## config.mk

```make
export PLATFORM = asap7
export DESIGN_NAME = bin_to_bcd_seq_flat
export DESIGN_NICKNAME = d
export VERILOG_FILES = /design/src/rtl/bin_to_bcd_seq_if.sv /design/src/rtl/bin_to_bcd_seq.sv /design/src/flat_wrapper.sv
export SDC_FILE = /design/constraint.sdc
export NUM_CORES = 1
export LEC_CHECK = 0
export ABC_AREA = 1
export BUFFER_PORTS_ARGS = -buffer_cell BUFx2_ASAP7_75t_R
export CORE_MARGIN = 1
export CORE_UTILIZATION = 40
export CORNER = TC
export CTS_CLUSTER_SIZE = 12
export DETAILED_ROUTE_END_ITERATION = 10
export GPL_TIMING_DRIVEN = 0
export PLACE_DENSITY = 0.69
export SYNTH_ARGS = -nofsm -noshare
export SYNTH_HDL_FRONTEND = slang
export SYNTH_SLANG_ARGS = --single-unit
```

## constraint.sdc

```tcl
# times in ps, capacitances in fF
create_clock -name clk -period 349 [get_ports clk]
set_clock_uncertainty 15 [all_clocks]
set_input_delay 69.8 -clock clk [delete_from_list [all_inputs] [get_ports clk]]
set_output_delay 69.8 -clock clk [all_outputs]
set_load 0.5 [all_outputs]
```

## src/rtl/bin_to_bcd_seq_if.sv

```systemverilog
// Handshake and data bundle for the sequential binary-to-BCD converter.
// The master drives the request and operand; the slave returns status and result.
interface bin_to_bcd_seq_if #(
    parameter int BIN_W  = 16,
    parameter int DIGITS = 5
);
    logic                  start_i;
    logic [BIN_W-1:0]      bin_i;
    logic                  busy_o;
    logic                  done_o;
    logic [DIGITS*4-1:0]   bcd_o;
    logic                  ovf_o;

    modport master (
        output start_i,
        output bin_i,
        input  busy_o,
        input  done_o,
        input  bcd_o,
        input  ovf_o
    );

    modport slave (
        input  start_i,
        input  bin_i,
        output busy_o,
        output done_o,
        output bcd_o,
        output ovf_o
    );
endinterface

```

## src/rtl/bin_to_bcd_seq.sv

```systemverilog
// Multi-cycle binary-to-BCD converter using shift-add-3 (double dabble).
// One operand bit is consumed per clock, so the datapath is a single column of
// add-3 correctors regardless of BIN_W. Digits that fall off the top are
// folded into a sticky overflow flag; the remaining digits are value mod 10^DIGITS.
module bin_to_bcd_seq #(
    parameter int BIN_W  = 16,
    parameter int DIGITS = 5
) (
    input  logic              clk,
    input  logic              rst_n,
    bin_to_bcd_seq_if.slave   bus
);
    localparam int BCD_W = DIGITS * 4;
    localparam int CNT_W = $clog2(BIN_W + 1);

    typedef enum logic {
        IDLE = 1'b0,
        CONV = 1'b1
    } state_t;

    state_t              r_state;
    logic [BIN_W-1:0]    r_bin;
    logic [BCD_W-1:0]    r_scratch;
    logic [CNT_W-1:0]    r_count;
    logic                r_ovf_sticky;
    logic                r_busy;
    logic                r_done;
    logic [BCD_W-1:0]    r_bcd;
    logic                r_ovf;

    logic [BCD_W-1:0]    w_adj;
    logic [BCD_W-1:0]    w_shifted;
    logic                w_carry;

    // Add-3 correction on every scratch digit in parallel, ahead of the shift.
    genvar gi;
    generate
        for (gi = 0; gi < DIGITS; gi++) begin : g_adj
            assign w_adj[gi*4 +: 4] = (r_scratch[gi*4 +: 4] > 4'd4)
                                      ? r_scratch[gi*4 +: 4] + 4'd3
                                      : r_scratch[gi*4 +: 4];
        end
    endgenerate

    // Next scratch value: corrected digits shifted left with the operand MSB entering digit 0.
    // The bit pushed out of the top digit represents a lost multiple of 10^DIGITS.
    assign w_shifted = {w_adj[BCD_W-2:0], r_bin[BIN_W-1]};
    assign w_carry   = w_adj[BCD_W-1];

    // Control FSM and datapath: load on start, shift BIN_W times, publish result with a done pulse.
    always_ff @(posedge clk or negedge rst_n) begin
        if (!rst_n) begin
            r_state      <= IDLE;
            r_bin        <= '0;
            r_scratch    <= '0;
            r_count      <= '0;
            r_ovf_sticky <= 1'b0;
            r_busy       <= 1'b0;
            r_done       <= 1'b0;
            r_bcd        <= '0;
            r_ovf        <= 1'b0;
        end else begin
            r_done <= 1'b0;
            case (r_state)
                IDLE: begin
                    if (bus.start_i) begin
                        r_bin        <= bus.bin_i;
                        r_scratch    <= '0;
                        r_ovf_sticky <= 1'b0;
                        r_count      <= CNT_W'(BIN_W);
                        r_busy       <= 1'b1;
                        r_state      <= CONV;
                    end
                end
                CONV: begin
                    r_scratch    <= w_shifted;
                    r_bin        <= {r_bin[BIN_W-2:0], 1'b0};
                    r_ovf_sticky <= r_ovf_sticky | w_carry;
                    r_count      <= r_count - CNT_W'(1);
                    if (r_count == CNT_W'(1)) begin
                        r_bcd   <= w_shifted;
                        r_ovf   <= r_ovf_sticky | w_carry;
                        r_done  <= 1'b1;
                        r_busy  <= 1'b0;
                        r_state <= IDLE;
                    end
                end
            endcase
        end
    end

    assign bus.busy_o = r_busy;
    assign bus.done_o = r_done;
    assign bus.bcd_o  = r_bcd;
    assign bus.ovf_o  = r_ovf;

endmodule

```

## src/flat_wrapper.sv

```systemverilog
// flat-port wrapper written by rule: the top's interface ports become plain ports
module bin_to_bcd_seq_flat 
#(
    parameter int BIN_W  = 16,
    parameter int DIGITS = 5
)
  (clk, rst_n, bus_start_i, bus_bin_i, bus_busy_o, bus_done_o, bus_bcd_o, bus_ovf_o);
  bin_to_bcd_seq_if #(.BIN_W(BIN_W), .DIGITS(DIGITS)) bus_i ();
  input  logic clk;
  input  logic rst_n;
  input wire logic [$bits(bus_i.start_i)-1:0] bus_start_i;
  input wire logic [$bits(bus_i.bin_i)-1:0] bus_bin_i;
  output wire logic [$bits(bus_i.busy_o)-1:0] bus_busy_o;
  output wire logic [$bits(bus_i.done_o)-1:0] bus_done_o;
  output wire logic [$bits(bus_i.bcd_o)-1:0] bus_bcd_o;
  output wire logic [$bits(bus_i.ovf_o)-1:0] bus_ovf_o;
  assign bus_i.start_i = bus_start_i;
  assign bus_i.bin_i = bus_bin_i;
  assign bus_busy_o = bus_i.busy_o;
  assign bus_done_o = bus_i.done_o;
  assign bus_bcd_o = bus_i.bcd_o;
  assign bus_ovf_o = bus_i.ovf_o;
  bin_to_bcd_seq #(.BIN_W(BIN_W), .DIGITS(DIGITS)) u_core (.clk(clk), .rst_n(rst_n), .bus(bus_i));
endmodule
```

After elaboration in Yosys (flattened, before gate mapping)
Cells that the tools add are included.
{"block": "word_totals", "out_inout_bits": 23, "elab_cells": 48, "in_bits": 19, "ff_bits": 66}
{"block": "classes", "add_sub_neg": 6, "n_bitwise": 2, "magnitude_cmp": 5, "reduce_logical": 2, "n_mux": 21, "eq_ne": 3}
{"op": "$pmux W20 S2", "count": 1}
{"op": "$pmux W16 S2", "count": 1}
{"op": "$add A4 B2 Y4 const B", "count": 5}
{"op": "$gt A4 B3 Y1 const B", "count": 5}
{"op": "$mux W20", "count": 1}
{"op": "$mux W4", "count": 5}
{"op": "$mux W16", "count": 1}
{"op": "$pmux W5 S2", "count": 1}
{"op": "$mux W1", "count": 7}
{"op": "$pmux W1 S2", "count": 3}
{"op": "$eq A5 B1 Y1 const B", "count": 1}
{"op": "$mux W5", "count": 1}
{"op": "$sub A5 B1 Y5 const B", "count": 1}
{"op": "$ne A2 B2 Y1 const B", "count": 2}
{"op": "$reduce_and A2 Y1", "count": 2}
{"op": "$not A1 Y1", "count": 1}
{"op": "$or A1 B1 Y1", "count": 1}

Longest topological paths before layout
Gate-level depths: netlist of run 1.
{"block": "logic_depth", "depth_word": 4, "mapped_depth": 8, "ltp_nobuf": 7}

Worst setup path after synthesis of run 1
OpenSTA, ideal clock, no wires.
{"block": "synth_path", "path_kind": "reg2reg", "startpoint": "reg u_core.r_count[2]", "endpoint": "reg u_core.r_bcd[18], in the netlist u_core.bus.bcd_o[18]", "required_time_ps": 313.6, "n_path_buf": 1, "arrival_time_ps": 220.5, "stages_incl_launch_ff": 8, "setup_time_ps": 20.4, "period_less_slack_ps": 255.9, "setup_slack_ps": 93.1, "cell_sequence": "DFFASRHQNx1 > AND2x2 > NAND2x2 > NOR2x2 > INVx2 > BUFx6f > NAND2x2 > NAND2x2"}
{"block": "synth_via", "elab_chain_len": 2}
{"item": "start, declared", "line_no": "bin_to_bcd_seq.sv:24", "text": "logic [CNT_W-1:0] r_count;"}
{"item": "start signal, assigned", "line_no": "bin_to_bcd_seq.sv:70", "text": "r_count <= CNT_W'(BIN_W);"}
{"item": "start signal, assigned", "line_no": "bin_to_bcd_seq.sv:79", "text": "r_count <= r_count - CNT_W'(1);"}
{"item": "$eq A5 B1 Y1", "line_no": "bin_to_bcd_seq.sv:80", "text": "if (r_count == CNT_W'(1)) begin"}
{"item": "$reduce_and A2 Y1 (no line)"}
{"item": "end signal, assigned", "line_no": "bin_to_bcd_seq.sv:81", "text": "r_bcd <= w_shifted;"}
{"item": "end, declared", "line_no": "bin_to_bcd_seq.sv:28", "text": "logic [BCD_W-1:0] r_bcd;"}
No other way between the ends.
A chain may end at the register's enable or synchronous reset.

Worst setup path after layout of run 1
{"block": "layout_path", "startpoint": "reg u_core.r_state", "endpoint": "reg u_core.r_bcd[6], in the netlist u_core.bus.bcd_o[6]"}
{"block": "layout_via", "elab_chain_len": 1}
{"item": "start, declared", "line_no": "bin_to_bcd_seq.sv:21", "text": "state_t r_state;"}
{"item": "start signal, assigned", "line_no": "bin_to_bcd_seq.sv:53", "text": "r_state <= IDLE;"}
{"item": "start signal, assigned", "line_no": "bin_to_bcd_seq.sv:72", "text": "r_state <= CONV;"}
{"item": "start signal, assigned", "line_no": "bin_to_bcd_seq.sv:85", "text": "r_state <= IDLE;"}
{"item": "$reduce_and A2 Y1 (no line)"}
No other way between the ends.

==> summary.md, run 1 <==
| Metric | Value |
|---|---|
| Rows | `between 40 and 50` |
| Rel. slew slack | `67.3%` |
| CTS Root Cell | `BUFx4` |
| RSZ-0062 raised after global routing | `false` |
| Fmax | `3500 MHz` |
| Final Hold Vio Count | `0` |
| WP data required | `around 380 ps` |
| CTS clock-pin slew for the worst setup and hold paths | `20 ps` |
| Synth cell count leaders | `DFFASRHQNx1, INVx1, OAI21x1, NAND2x1, AOI21x1` |
| Fin crit share | `81.8%` |
| Hold_buf cts | `0` |
| Share of layout cells above drive strength 1 | `23.6%` |
| Cell area after synthesis | `51.7 µm²` |
| Clk buf depth | `2` |
| 1st-iter DRT viols | `69` |
| Via density per instance | `between 6 and 7` |
| Drt total wl | `947 µm` |
| CP startpoint kind | `flip-flop` |
| Final setup fails | `0` |
| Power per Cell Area | `between 20000 and 25000 nW/µm²` |
| GRT Resource Usage Total | `around 6.8%` |
| Setup TNS | `0 ps` |
| Synth top area share | `approximately half` |
| Initial Util | `41.2%` |
| Syn Area/Cell | `about 0.15 µm²` |
| Cells after Synth | `approximately 350` |
| Fin crit period | `about 290 ps` |
| Core area | `approximately 130 µm²` |
| Total CTS buffers | `9` |
| Final HPWL DP | `677 µm` |
| GPL Wtd Cong | `a little over 0.5` |
| Number of global-route vias before repair | `roughly 3200` |
| Hold WS | `3.74 ps` |
| Cell area after layout | `62.0 µm²` |
| Ys flop type | `DFFASRHQNx1` |
| Htree depth | `3` |
| Clock latency on the worst-skew pair | `62 ps` |
| Leading area contributor after synthesis | `DFFASRHQNx1` |
| Synth cell types | `25` |
| First-pass GRT wire length | `between 1.5 and 2 mm` |
| Overflow left after global routing | `0` |
| Finished Layout Cells | `about 550` |
| Post-DP Area | `approximately 60 µm²` |
| # Post-CTS Setup Buffers | `0` |
| Placed Cells | `535` |
| Critical Path AT | `314 ps` |
| Syn-to-layout area delta | `19.8%` |
| Status | `complete, no violations` |
| Crit path capture type | `flip-flop` |
| Worst-Margin Slew | `105 ps` |
| Fin nets | `485` |
| Max VDD drop | `4.49 mV` |
| Vias | `3332` |
| Max Cap Violations | `0` |
| Lkg Pwr | `38.3 nW` |
| Diode count | `0` |
| Hold Crit Class | `input pin to async pin` |
| Ranking of synthesized cells by area | `DFFASRHQNx1, OAI21x1, AOI21x1, NAND2x1, INVx1` |
| Yosys Warn Count | `1` |
| Worst Path Max Fanout | `10` |
| Die span in x | `13.4 µm` |
| Cts repair resizes | `0` |
| IO Count | `42` |
| Post-synthesis sequential area ratio | `about 48%` |
| Fraction of registers with async set/reset | `between 90% and 100%` |
| CTS tree | `done` |
| Clock Sinks | `66` |
| Fin. max-slew vios | `0` |
| Crit Path Class | `flip-flop to flip-flop` |
| # port buffers | `40` |
| WL per Instance | `1.71 µm` |
| DRC | `0` |
| TritonRoute pass-1 iters | `4` |
| Largest net degree at the start of global routing | `67` |
| DIE AREA | `179 µm²` |
| Remaining antenna violation count | `0` |
| Die Height | `13.4 µm` |
| Most frequent cell after synthesis | `DFFASRHQNx1` |
| #FFs+latches synth | `66` |
metrics by stage:
stage | power [mW] | worst slack, ps | util [%]
after floorplan | 1.03 | 93.1 | -
after global placement | 1.13 | 67.7 | 47.7
after detailed placement | 1.14 | 67.2 | 47.7
after CTS | 1.29 | 63.5 | 48.9
after global routing | 1.34 | 54.4 | 49.4
final | 1.28 | 63.4 | 49.4
registers in the layout, indices dropped and copies added (netlist names):
| signal | flops |
|---|---|
| u_core.r_count | 5 |
| u_core.bus.ovf_o | 1 |
| u_core.r_ovf_sticky | 1 |
| u_core.r_scratch | 20 |
| u_core.bus.bcd_o | 20 |
| u_core.r_state | 1 |
| u_core.bus.busy_o | 1 |
| u_core.bus.done_o | 1 |
| u_core.r_bin | 16 |
kinds of logic (layout without fill, tap and decap cells):
kind of cell | after synthesis | after routing | share of synthesized area, %
compound gates | 96 | 96 | 21.8
xor+xnor | 14 | 14 | 4.34
buf+inv | 82 | 140 | 8.20
flops | 66 | 66 | 48.4
other cells | 1 | 66 | 0.0846
simple gates | 89 | 89 | 17.2
layer usage:
| layer | global-route usage, % | wire length (µm) | up-vias |
|---|---|---|---|
| M4 | 2.21 | 71 | 39 |
| M5 | 2.93 | 45 | 0 |
| M6 | 0 | 0 | 0 |
| M3 | 13.4 | 471 | 168 |
| M2 | 15.1 | 359 | 1849 |
| M1 | - | - | 1276 |
| M7 | 0 | 0 | - |
worst max-delay path: stages (launching register included):
cell and delay, ps:
DFFASRHQNx1 78, NOR2x2 28, NAND2x2 35, NOR2x2 34, INVx2 18, BUFx6f 29, NAND2x2 13, NAND2x2 12
layout by cell type (no fill, tap or decap), types with 5 or more instances in the layout:
master / instances
DFFASRHQNx1: 66
TIEHIx1: 66
INVx1: 64
BUFx2: 52
OAI21x1: 36
NAND2x1: 35
AOI21x1: 28
NOR2x1: 21
AO221x1: 15
XOR2x2: 14
AO21x1: 13
NAND2x2: 9
BUFx4: 9
AND2x2: 7
OR3x1: 6
NOR3x1: 5
where the power goes:
part / total, mW / leakage, nW / switching (mW) / internal (mW)
clock network: 0.147 / 1.74 / 0.0774 / 0.0691
logic: 0.688 / 25.4 / 0.395 / 0.293
registers: 0.445 / 11.1 / 0.0832 / 0.361
path summary, 6_finish.rpt:
kind	depth (start not counted)	to	from	slack, ps
worst max-delay path	7	u_core.bus.bcd_o[6]$_DFFE_PN0P_	u_core.r_state$_DFF_PN0_	63
worst min-delay path	1	u_core.bus.bcd_o[8]$_DFFE_PN0P_	rst_n	4
worst max register to register	7	u_core.bus.bcd_o[6]$_DFFE_PN0P_	u_core.r_state$_DFF_PN0_	63
worst min register to register	1	u_core.bus.bcd_o[16]$_DFFE_PN0P_	u_core.bus.bcd_o[16]$_DFFE_PN0P_	42
max in group asynchronous	2	u_core.r_bin[9]$_DFFE_PN0P_	rst_n	239
min in group clk	2	u_core.r_bin[0]$_DFFE_PN0P_	bus_bin_i[0]	14
final cells by class:
| type | count | area, µm² |
|---|---|---|
| Tap cell | 82 | 2.39 |
| Multi-Input combinational cell | 199 | 22.4 |
| Clock buffer | 14 | 1.39 |
| Inverter | 69 | 3.11 |
| Timing Repair Buffer | 42 | 3.50 |
| Buffer | 13 | 1.14 |
| Tie cell | 66 | 2.89 |
| Fill cell | 660 | 63.5 |
| Sequential cell | 66 | 25.0 |
| Clock inverter | 2 | 0.146 |
(Power assumes the default switching activity.)
==> run 2, diff against run 1 <==
==> constraint.sdc (replaced) <==
# times in ps, capacitances in fF
create_clock -name clk -period 270 [get_ports clk]
set_clock_uncertainty 15 [all_clocks]
set_input_delay 54 -clock clk [delete_from_list [all_inputs] [get_ports clk]]
set_output_delay 54 -clock clk [all_outputs]
set_load 0.5 [all_outputs]
==> run 2 against run 1 <==
Against the previous run: routed wire length is 3.0% higher; worst setup slack worse by 53 ps; utilization is 1.4 points higher; largest cell class unchanged.
==> summary.md, run 2 (synthesized netlist as in run 1, its figures left out) <==
| Metric | Value |
|---|---|
| Reg2reg start | `u_core.r_count[0]$_DFFE_PN0P_ (was u_core.r_state$_DFF_PN0_)` |
| Reg power frac | `34.1% (was 34.7%)` |
| TritonRoute pass-1 iters | `4 (unchanged)` |
| Crit Path Class | `flip-flop to flip-flop (unchanged)` |
| Overflow left after global routing | `0 (unchanged)` |
| Max Cap Violations | `0 (unchanged)` |
| Diode count | `0 (unchanged)` |
| Final Power | `1.68 mW (was 1.28 mW)` |
| Final design utilization | `50.8% (was 49.4%)` |
| CTS clock-pin slew for the worst setup and hold paths | `21 ps (was 20 ps)` |
| Register-to-Register Path Depth | `8 (was 7)` |
| Clock Sinks | `66 (unchanged)` |
| 1st-iter DRT viols | `69 (unchanged)` |
| RSZ-0062 raised after global routing | `false (unchanged)` |
| CTS tree | `done (unchanged)` |
| Fmax | `3850 MHz (was 3500 MHz)` |
| Slowest-stage cell, CP | `DFFASRHQNx1 (unchanged)` |
| WL per Instance | `1.70 µm (was 1.71 µm)` |
| CP cell instances | `INVx2 -> AND2x4 -> INVx3 -> NOR2x2 -> INVx2 -> BUFx6f -> NAND2x2 -> NAND2x2 (was NOR2x2 -> NAND2x2 -> NOR2x2 -> INVx2 -> BUFx6f -> NAND2x2 -> NAND2x2)` |
| Largest net degree at the start of global routing | `67 (unchanged)` |
| Rows | `41 (unchanged)` |
| GRT Resource Usage Total | `6.93% (was 6.81%)` |
| Core area | `126 µm² (unchanged)` |
| Setup crit end | `u_core.bus.bcd_o[6]$_DFFE_PN0P_ (unchanged)` |
| Sw Share | `43.3% (was 43.4%)` |
| M4 wire len | `68 µm (was 71 µm)` |
| Worst-Margin Slew | `106 ps (was 105 ps)` |
| Fin. max-slew vios | `0 (unchanged)` |
| Power per Cell Area | `26300 nW/µm² (was 20600 nW/µm²)` |
| Drt total wl | `975 µm (was 947 µm)` |
| Status | `complete, no violations (unchanged)` |
| Critical Path AT | `288 ps (was 314 ps)` |
| Fin nets | `507 (was 485)` |
| Fin crit period | `260 ps (was 286 ps)` |
| Fill count | `653 (was 660)` |
| IO Count | `42 (unchanged)` |
| Clock share of power | `11.3% (was 11.5%)` |
| Final Hold Vio Count | `0 (unchanged)` |
| Worst Path Buf+Inv | `4 (was 2)` |
| Die Height | `13.4 µm (unchanged)` |
| Setup ws final | `10.2 ps (was 63.4 ps)` |
| Initial Util | `41.2% (unchanged)` |
| P_int | `0.953 mW (was 0.724 mW)` |
| Clk buf depth | `2 (unchanged)` |
| CP Launch Point | `u_core.r_count[0]$_DFFE_PN0P_ (was u_core.r_state$_DFF_PN0_)` |
| Final HPWL DP | `677 µm (unchanged)` |
| Remaining antenna violation count | `0 (unchanged)` |
| Worst R2R End | `u_core.bus.bcd_o[6]$_DFFE_PN0P_ (unchanged)` |
| CP startpoint kind | `flip-flop (unchanged)` |
| Crit-path max cell delay | `64 ps (was 78 ps)` |
| DIE AREA | `179 µm² (unchanged)` |
| M2 WL | `371 µm (was 359 µm)` |
| Placed Cells | `535 (unchanged)` |
| Setup slack, reg-to-reg | `10 ps (was 63 ps)` |
| Number of global-route vias before repair | `3238 (was 3182)` |
| Htree depth | `3 (unchanged)` |
| Max VDD drop | `6.27 mV (was 4.49 mV)` |
| # port buffers | `40 (unchanged)` |
| Cell family with most CP delay | `buffers and inverters (was simple AND/OR/NAND/NOR gates)` |
| Finished Layout Cells | `575 (was 553)` |
| Hold Crit Class | `input pin to async pin (unchanged)` |
| Final setup fails | `0 (unchanged)` |
| Fin crit share | `96.2% (was 81.8%)` |
| Hold WS | `3.20 ps (was 3.74 ps)` |
| Critical path depth | `8 (was 7)` |
| Switching power | `0.727 mW (was 0.556 mW)` |
| Placement-stage worst setup slack | `-11.8 ps (was 67.2 ps)` |
| Crit path capture type | `flip-flop (unchanged)` |
| Syn-to-layout area delta | `23.3% (was 19.8%)` |
| WP data required | `299 ps (was 378 ps)` |
| Lkg Pwr | `40.4 nW (was 38.3 nW)` |
| Wire length on M3 | `490 µm (was 471 µm)` |
| First-pass GRT wire length | `1.55 mm (was 1.53 mm)` |
| GPL Wtd Cong | `0.519 (unchanged)` |
| Combinational power share | `54.7% (was 53.8%)` |
| Worst Path Max Fanout | `10 (unchanged)` |
| Share of layout cells above drive strength 1 | `27.2% (was 23.6%)` |
| Via density per instance | `5.98 (was 6.03)` |
| Most frequent cells in the layout | `BUFx2, DFFASRHQNx1, TIEHIx1 (was DFFASRHQNx1, TIEHIx1, INVx1)` |
| Total CTS buffers | `9 (unchanged)` |
| Commonest non-fill, non-tap cell in the layout | `BUFx2` |
| DRC | `0 (unchanged)` |
| CTS Root Cell | `BUFx4 (unchanged)` |
| Clock latency on the worst-skew pair | `62 ps (about the same)` |
| Vias | `3437 (was 3332)` |
| Die span in x | `13.4 µm (unchanged)` |
| Rel. slew slack | `66.9% (was 67.3%)` |
==> run 2: cell count changes in the layout (fill, tap and decap cells not counted), sizes merged <==
cell  delta
BUF     +22
==> run 2: metal layers <==
metal | track usage [%] | part of all wire [%]
M2 | 15.3 | 38
M3 | 13.7 | 50
M4 | 2.18 | 7.0
M5 | 2.98 | 4.7
M6 | 0 | 0
M7 | 0 | 0
==> run 2: power groups by stage <==
stage	Sequential [mW]	Combinational [mW]	Clock [mW]
after floorplan	0.571	0.756	0
after global placement	0.582	0.877	0
after detailed placement	0.583	0.892	0
after CTS	0.573	0.915	0.193
after global routing	0.582	0.968	0.203
final	0.572	0.918	0.190
==> run 2: timing repair <==
| action | CTS | global route |
|---|---|---|
| hold buffers | 9 | 8 |
| setup buffers | 6 | 0 |
| endpoints found under the setup margin | 12 | 14 |
| hold endpoints to repair | 9 | 25 |
| pin swaps | 2 | 0 |
| resized for setup | 1 | 2 |
==> run 2: cell type report <==
class | count | area (µm²) | area share, %
Tie cell | 66 | 2.89 | 4.53
Clock inverter | 2 | 0.146 | 0.229
Timing Repair Buffer | 65 | 5.26 | 8.25
Tap cell | 82 | 2.39 | 3.75
Buffer | 12 | 1.11 | 1.74
Clock buffer | 14 | 1.39 | 2.17
Multi-Input combinational cell | 199 | 22.5 | 35.2
Inverter | 69 | 3.11 | 4.87
Sequential cell | 66 | 25.0 | 39.2
==> run 2: worst register-to-register path, stage by stage, from the launching register on <==
cell         delay (ps)
DFFASRHQNx1          64
INVx2                15
AND2x4               28
INVx3                25
NOR2x2               24
INVx2                14
BUFx6f               28
NAND2x2              16
NAND2x2              12
==> run 2: worst min path at each step <==
stage                                     from                               to  slack (ps)  cells after the start
6_report                                 rst_n  u_core.bus.bcd_o[8]$_DFFE_PN0P_           3                      2
5_1_grt                                  rst_n  u_core.bus.bcd_o[8]$_DFFE_PN0P_           2                      2
4_1_cts                           bus_bin_i[4]      u_core.r_bin[4]$_DFFE_PN0P_         0.2                      2
3_5_place_dp   u_core.bus.bcd_o[8]$_DFFE_PN0P_  u_core.bus.bcd_o[8]$_DFFE_PN0P_          42                      1
3_3_place_gp   u_core.bus.bcd_o[8]$_DFFE_PN0P_  u_core.bus.bcd_o[8]$_DFFE_PN0P_          42                      1
2_1_floorplan                            rst_n  u_core.bus.bcd_o[0]$_DFFE_PN0P_          18                      0
==> run 2: per-stage QoR <==
step	cell area (µm²)	setup TNS, ps
after floorplan	54.6	0
after global placement	59.9	-75.0
after detailed placement	59.9	-83.6
after CTS	62.5	0
after global routing	63.8	0
final	63.8	0
==> run 3, diff against run 2 <==
--- a/config.mk
+++ b/config.mk
@@ -8,12 +8,12 @@
 export ABC_AREA = 1
 export BUFFER_PORTS_ARGS = -buffer_cell BUFx2_ASAP7_75t_R
 export CORE_MARGIN = 1
-export CORE_UTILIZATION = 40
+export CORE_UTILIZATION = 55
 export CORNER = TC
 export CTS_CLUSTER_SIZE = 12
 export DETAILED_ROUTE_END_ITERATION = 10
 export GPL_TIMING_DRIVEN = 0
-export PLACE_DENSITY = 0.69
+export PLACE_DENSITY = 0.86
 export SYNTH_ARGS = -nofsm -noshare
 export SYNTH_HDL_FRONTEND = slang
 export SYNTH_SLANG_ARGS = --single-unit
==> constraint.sdc (replaced) <==
# times in ps, capacitances in fF
create_clock -name clk -period 270 [get_ports clk]
set_clock_uncertainty 15 [all_clocks]
set_input_delay 27 -clock clk [delete_from_list [all_inputs] [get_ports clk]]
set_output_delay 27 -clock clk [all_outputs]
set_load 0.5 [all_outputs]
==> run 3 against run 2 <==
Against the previous run: first-iteration DRC count up 36%; sequential share of layout area down 0.73 points; register-to-register slack worse by 3 ps; count of clock-buffer cells in the layout down 2; routed wire length up 6.6%; worst setup slack worse by 3.1 ps; final cell count up 2.3%; maximum frequency down 1.2%; utilization up 20 points.
==> summary.md, run 3 (synthesized netlist as in run 1, its figures left out) <==
| Metric | Value |
|---|---|
| Register-to-Register Path Depth | `8 (unchanged)` |
| Setup ws final | `7.15 ps (was 10.2 ps)` |
| 1st-iter DRT viols | `94 (was 69)` |
| Max Cap Violations | `0 (unchanged)` |
| GRT Resource Usage Total | `9.44% (was 6.93%)` |
| Setup TNS | `0 ps (unchanged)` |
| Worst-Margin Slew | `106 ps (about the same)` |
| Power per Cell Area | `25700 nW/µm² (was 26300 nW/µm²)` |
| Rel. slew slack | `66.9% (about the same)` |
| CTS Root Cell | `BUFx2 (was BUFx4)` |
| Placement-stage worst setup slack | `-9.68 ps (was -11.8 ps)` |
| WP data required | `301 ps (was 299 ps)` |
| CP startpoint kind | `flip-flop (unchanged)` |
| GPL Wtd Cong | `0.521 (was 0.519)` |
| Fin. max-slew vios | `0 (unchanged)` |
| Vias | `3715 (was 3437)` |
| Worst Path Buf+Inv | `3 (was 4)` |
| Final Hold Vio Count | `0 (unchanged)` |
| Final Power | `1.67 mW (was 1.68 mW)` |
| Hold WS | `4.64 ps (was 3.20 ps)` |
| DRC | `0 (unchanged)` |
| Clk buf depth | `2 (unchanged)` |
| Fin crit share | `97.4% (was 96.2%)` |
| Fin nets | `534 (was 507)` |
| Cell family with most CP delay | `simple AND/OR/NAND/NOR gates (was buffers and inverters)` |
| Max VDD drop | `7.43 mV (was 6.27 mV)` |
| Total CTS buffers | `9 (unchanged)` |
| Hold path depth | `4` |
| Final HPWL DP | `668 µm (was 677 µm)` |
| Clock latency on the worst-skew pair | `63 ps (was 62 ps)` |
| Commonest non-fill, non-tap cell in the layout | `BUFx2 (unchanged)` |
| Crit path capture type | `flip-flop (unchanged)` |
| Htree depth | `3 (unchanged)` |
| Critical Path AT | `294 ps (was 288 ps)` |
| CTS tree | `done (unchanged)` |
| Fmax | `3800 MHz (was 3850 MHz)` |
| Share of layout cells above drive strength 1 | `30.5% (was 27.2%)` |
| Drt total wl | `1.04 mm (was 975 µm)` |
| Hold Crit Class | `input pin to flip-flop (was input pin to async pin)` |
| Die span in x | `11.7 µm (was 13.4 µm)` |
| CP cell instances | `INVx2 -> NOR2x2 -> NAND2x2 -> NOR2x2 -> INVx2 -> BUFx6f -> NAND2x2 -> NAND2x2 (was INVx2 -> AND2x4 -> INVx3 -> NOR2x2 -> INVx2 -> BUFx6f -> NAND2x2 -> NAND2x2)` |
| Syn-to-layout area delta | `25.6% (was 23.3%)` |
| Finished Layout Cells | `588 (was 575)` |
| Fin crit period | `263 ps (was 260 ps)` |
| Crit Path Class | `flip-flop to flip-flop (unchanged)` |
| Initial Util | `56.6% (was 41.2%)` |
| Final setup fails | `0 (unchanged)` |
| Clock Sinks | `66 (unchanged)` |
| Crit-path max cell delay | `76 ps (was 64 ps)` |
| CTS clock-pin slew for the worst setup and hold paths | `32 ps (was 21 ps)` |
| Rows | `35 (was 41)` |
| DIE AREA | `137 µm² (was 179 µm²)` |
| Slowest-stage cell, CP | `DFFASRHQNx1 (unchanged)` |
| Status | `complete, no violations (unchanged)` |
| WL per Instance | `1.77 µm (was 1.70 µm)` |
| Critical path depth | `8 (unchanged)` |
| Diode count | `0 (unchanged)` |
| RSZ-0062 raised after global routing | `false (unchanged)` |
| IO Count | `42 (unchanged)` |
| Placed Cells | `523 (was 535)` |
| Most frequent cells in the layout | `BUFx2, DFFASRHQNx1, TIEHIx1 (unchanged)` |
| Worst Path Max Fanout | `10 (unchanged)` |
| Lkg Pwr | `41.8 nW (was 40.4 nW)` |
| Number of global-route vias before repair | `3526 (was 3238)` |
| Overflow left after global routing | `0 (unchanged)` |
| Core area | `91.3 µm² (was 126 µm²)` |
| First-pass GRT wire length | `1.65 mm (was 1.55 mm)` |
| TritonRoute pass-1 iters | `4 (unchanged)` |
| Die Height | `11.7 µm (was 13.4 µm)` |
| Via density per instance | `6.32 (was 5.98)` |
| Remaining antenna violation count | `0 (unchanged)` |
| Largest net degree at the start of global routing | `67 (unchanged)` |
| Most frequent cell on the critical path | `NAND2x2` |
| # port buffers | `40 (unchanged)` |
## run 3: through the flow
step / cell area, µm² / utilization, %
after detailed placement: 59.5 / 65.2
after global placement: 59.5 / 65.2
after global routing: 65.0 / 71.2
after CTS: 63.8 / 69.9
after floorplan: 54.6 / -
final: 65.0 / 71.2
## run 3: worst register-to-register path, stage delays in order, from the launching register on
cell	delay (ps)
DFFASRHQNx1	76
INVx2	19
NOR2x2	18
NAND2x2	24
NOR2x2	24
INVx2	15
BUFx6f	28
NAND2x2	16
NAND2x2	13
## run 3: path summary, 6_finish.rpt
check	startpoint	to	slack [ps]
max in group asynchronous	rst_n	u_core.bus.bcd_o[5]$_DFFE_PN0P_	170
setup reg to reg	u_core.r_count[3]$_DFFE_PN0P_	u_core.bus.bcd_o[6]$_DFFE_PN0P_	7
hold reg to reg	u_core.bus.bcd_o[16]$_DFFE_PN0P_	u_core.bus.bcd_o[16]$_DFFE_PN0P_	41
setup / recovery	u_core.r_count[3]$_DFFE_PN0P_	u_core.bus.bcd_o[6]$_DFFE_PN0P_	7
hold / removal	bus_bin_i[12]	u_core.r_bin[12]$_DFFE_PN0P_	5
min in group asynchronous	rst_n	u_core.bus.bcd_o[1]$_DFFE_PN0P_	5
## run 3: layout make-up
cell class	instances	area, µm²
tap	70	2.04
clock inverter	2	0.175
sequential	66	25.0
buffer	12	1.12
inverter	69	3.12
tie	66	2.89
timing repair buffer	92	7.23
fill	409	26.3
multi-input combinational	199	22.4
clock buffer	12	0.977
## run 3: report_power, final
group,internal [mW],switching (mW),leakage (nW),total [mW]
Clock,0.0564,0.0993,1.19,0.156
Combinational,0.407,0.539,29.5,0.946
Sequential,0.466,0.106,11.1,0.572
## run 3: routing by layer
layer  routed length (µm)  global-route usage, %  part of all wire, %
M2                    332                   20.7                   32
M5                     40                   3.20                  3.8
M7                      0                      0                    0
M3                    554                   19.8                   53
M4                    112                   2.53                   11
M6                      0                      0                    0
## run 3: what timing repair did
item	4_1_cts	5_1_grt
resized for setup	0	4
pin swaps	2	0
hold endpoints to repair	23	24
hold buffers	36	6
endpoints found under the setup margin	14	28
setup buffers	6	2
cloned	0	0
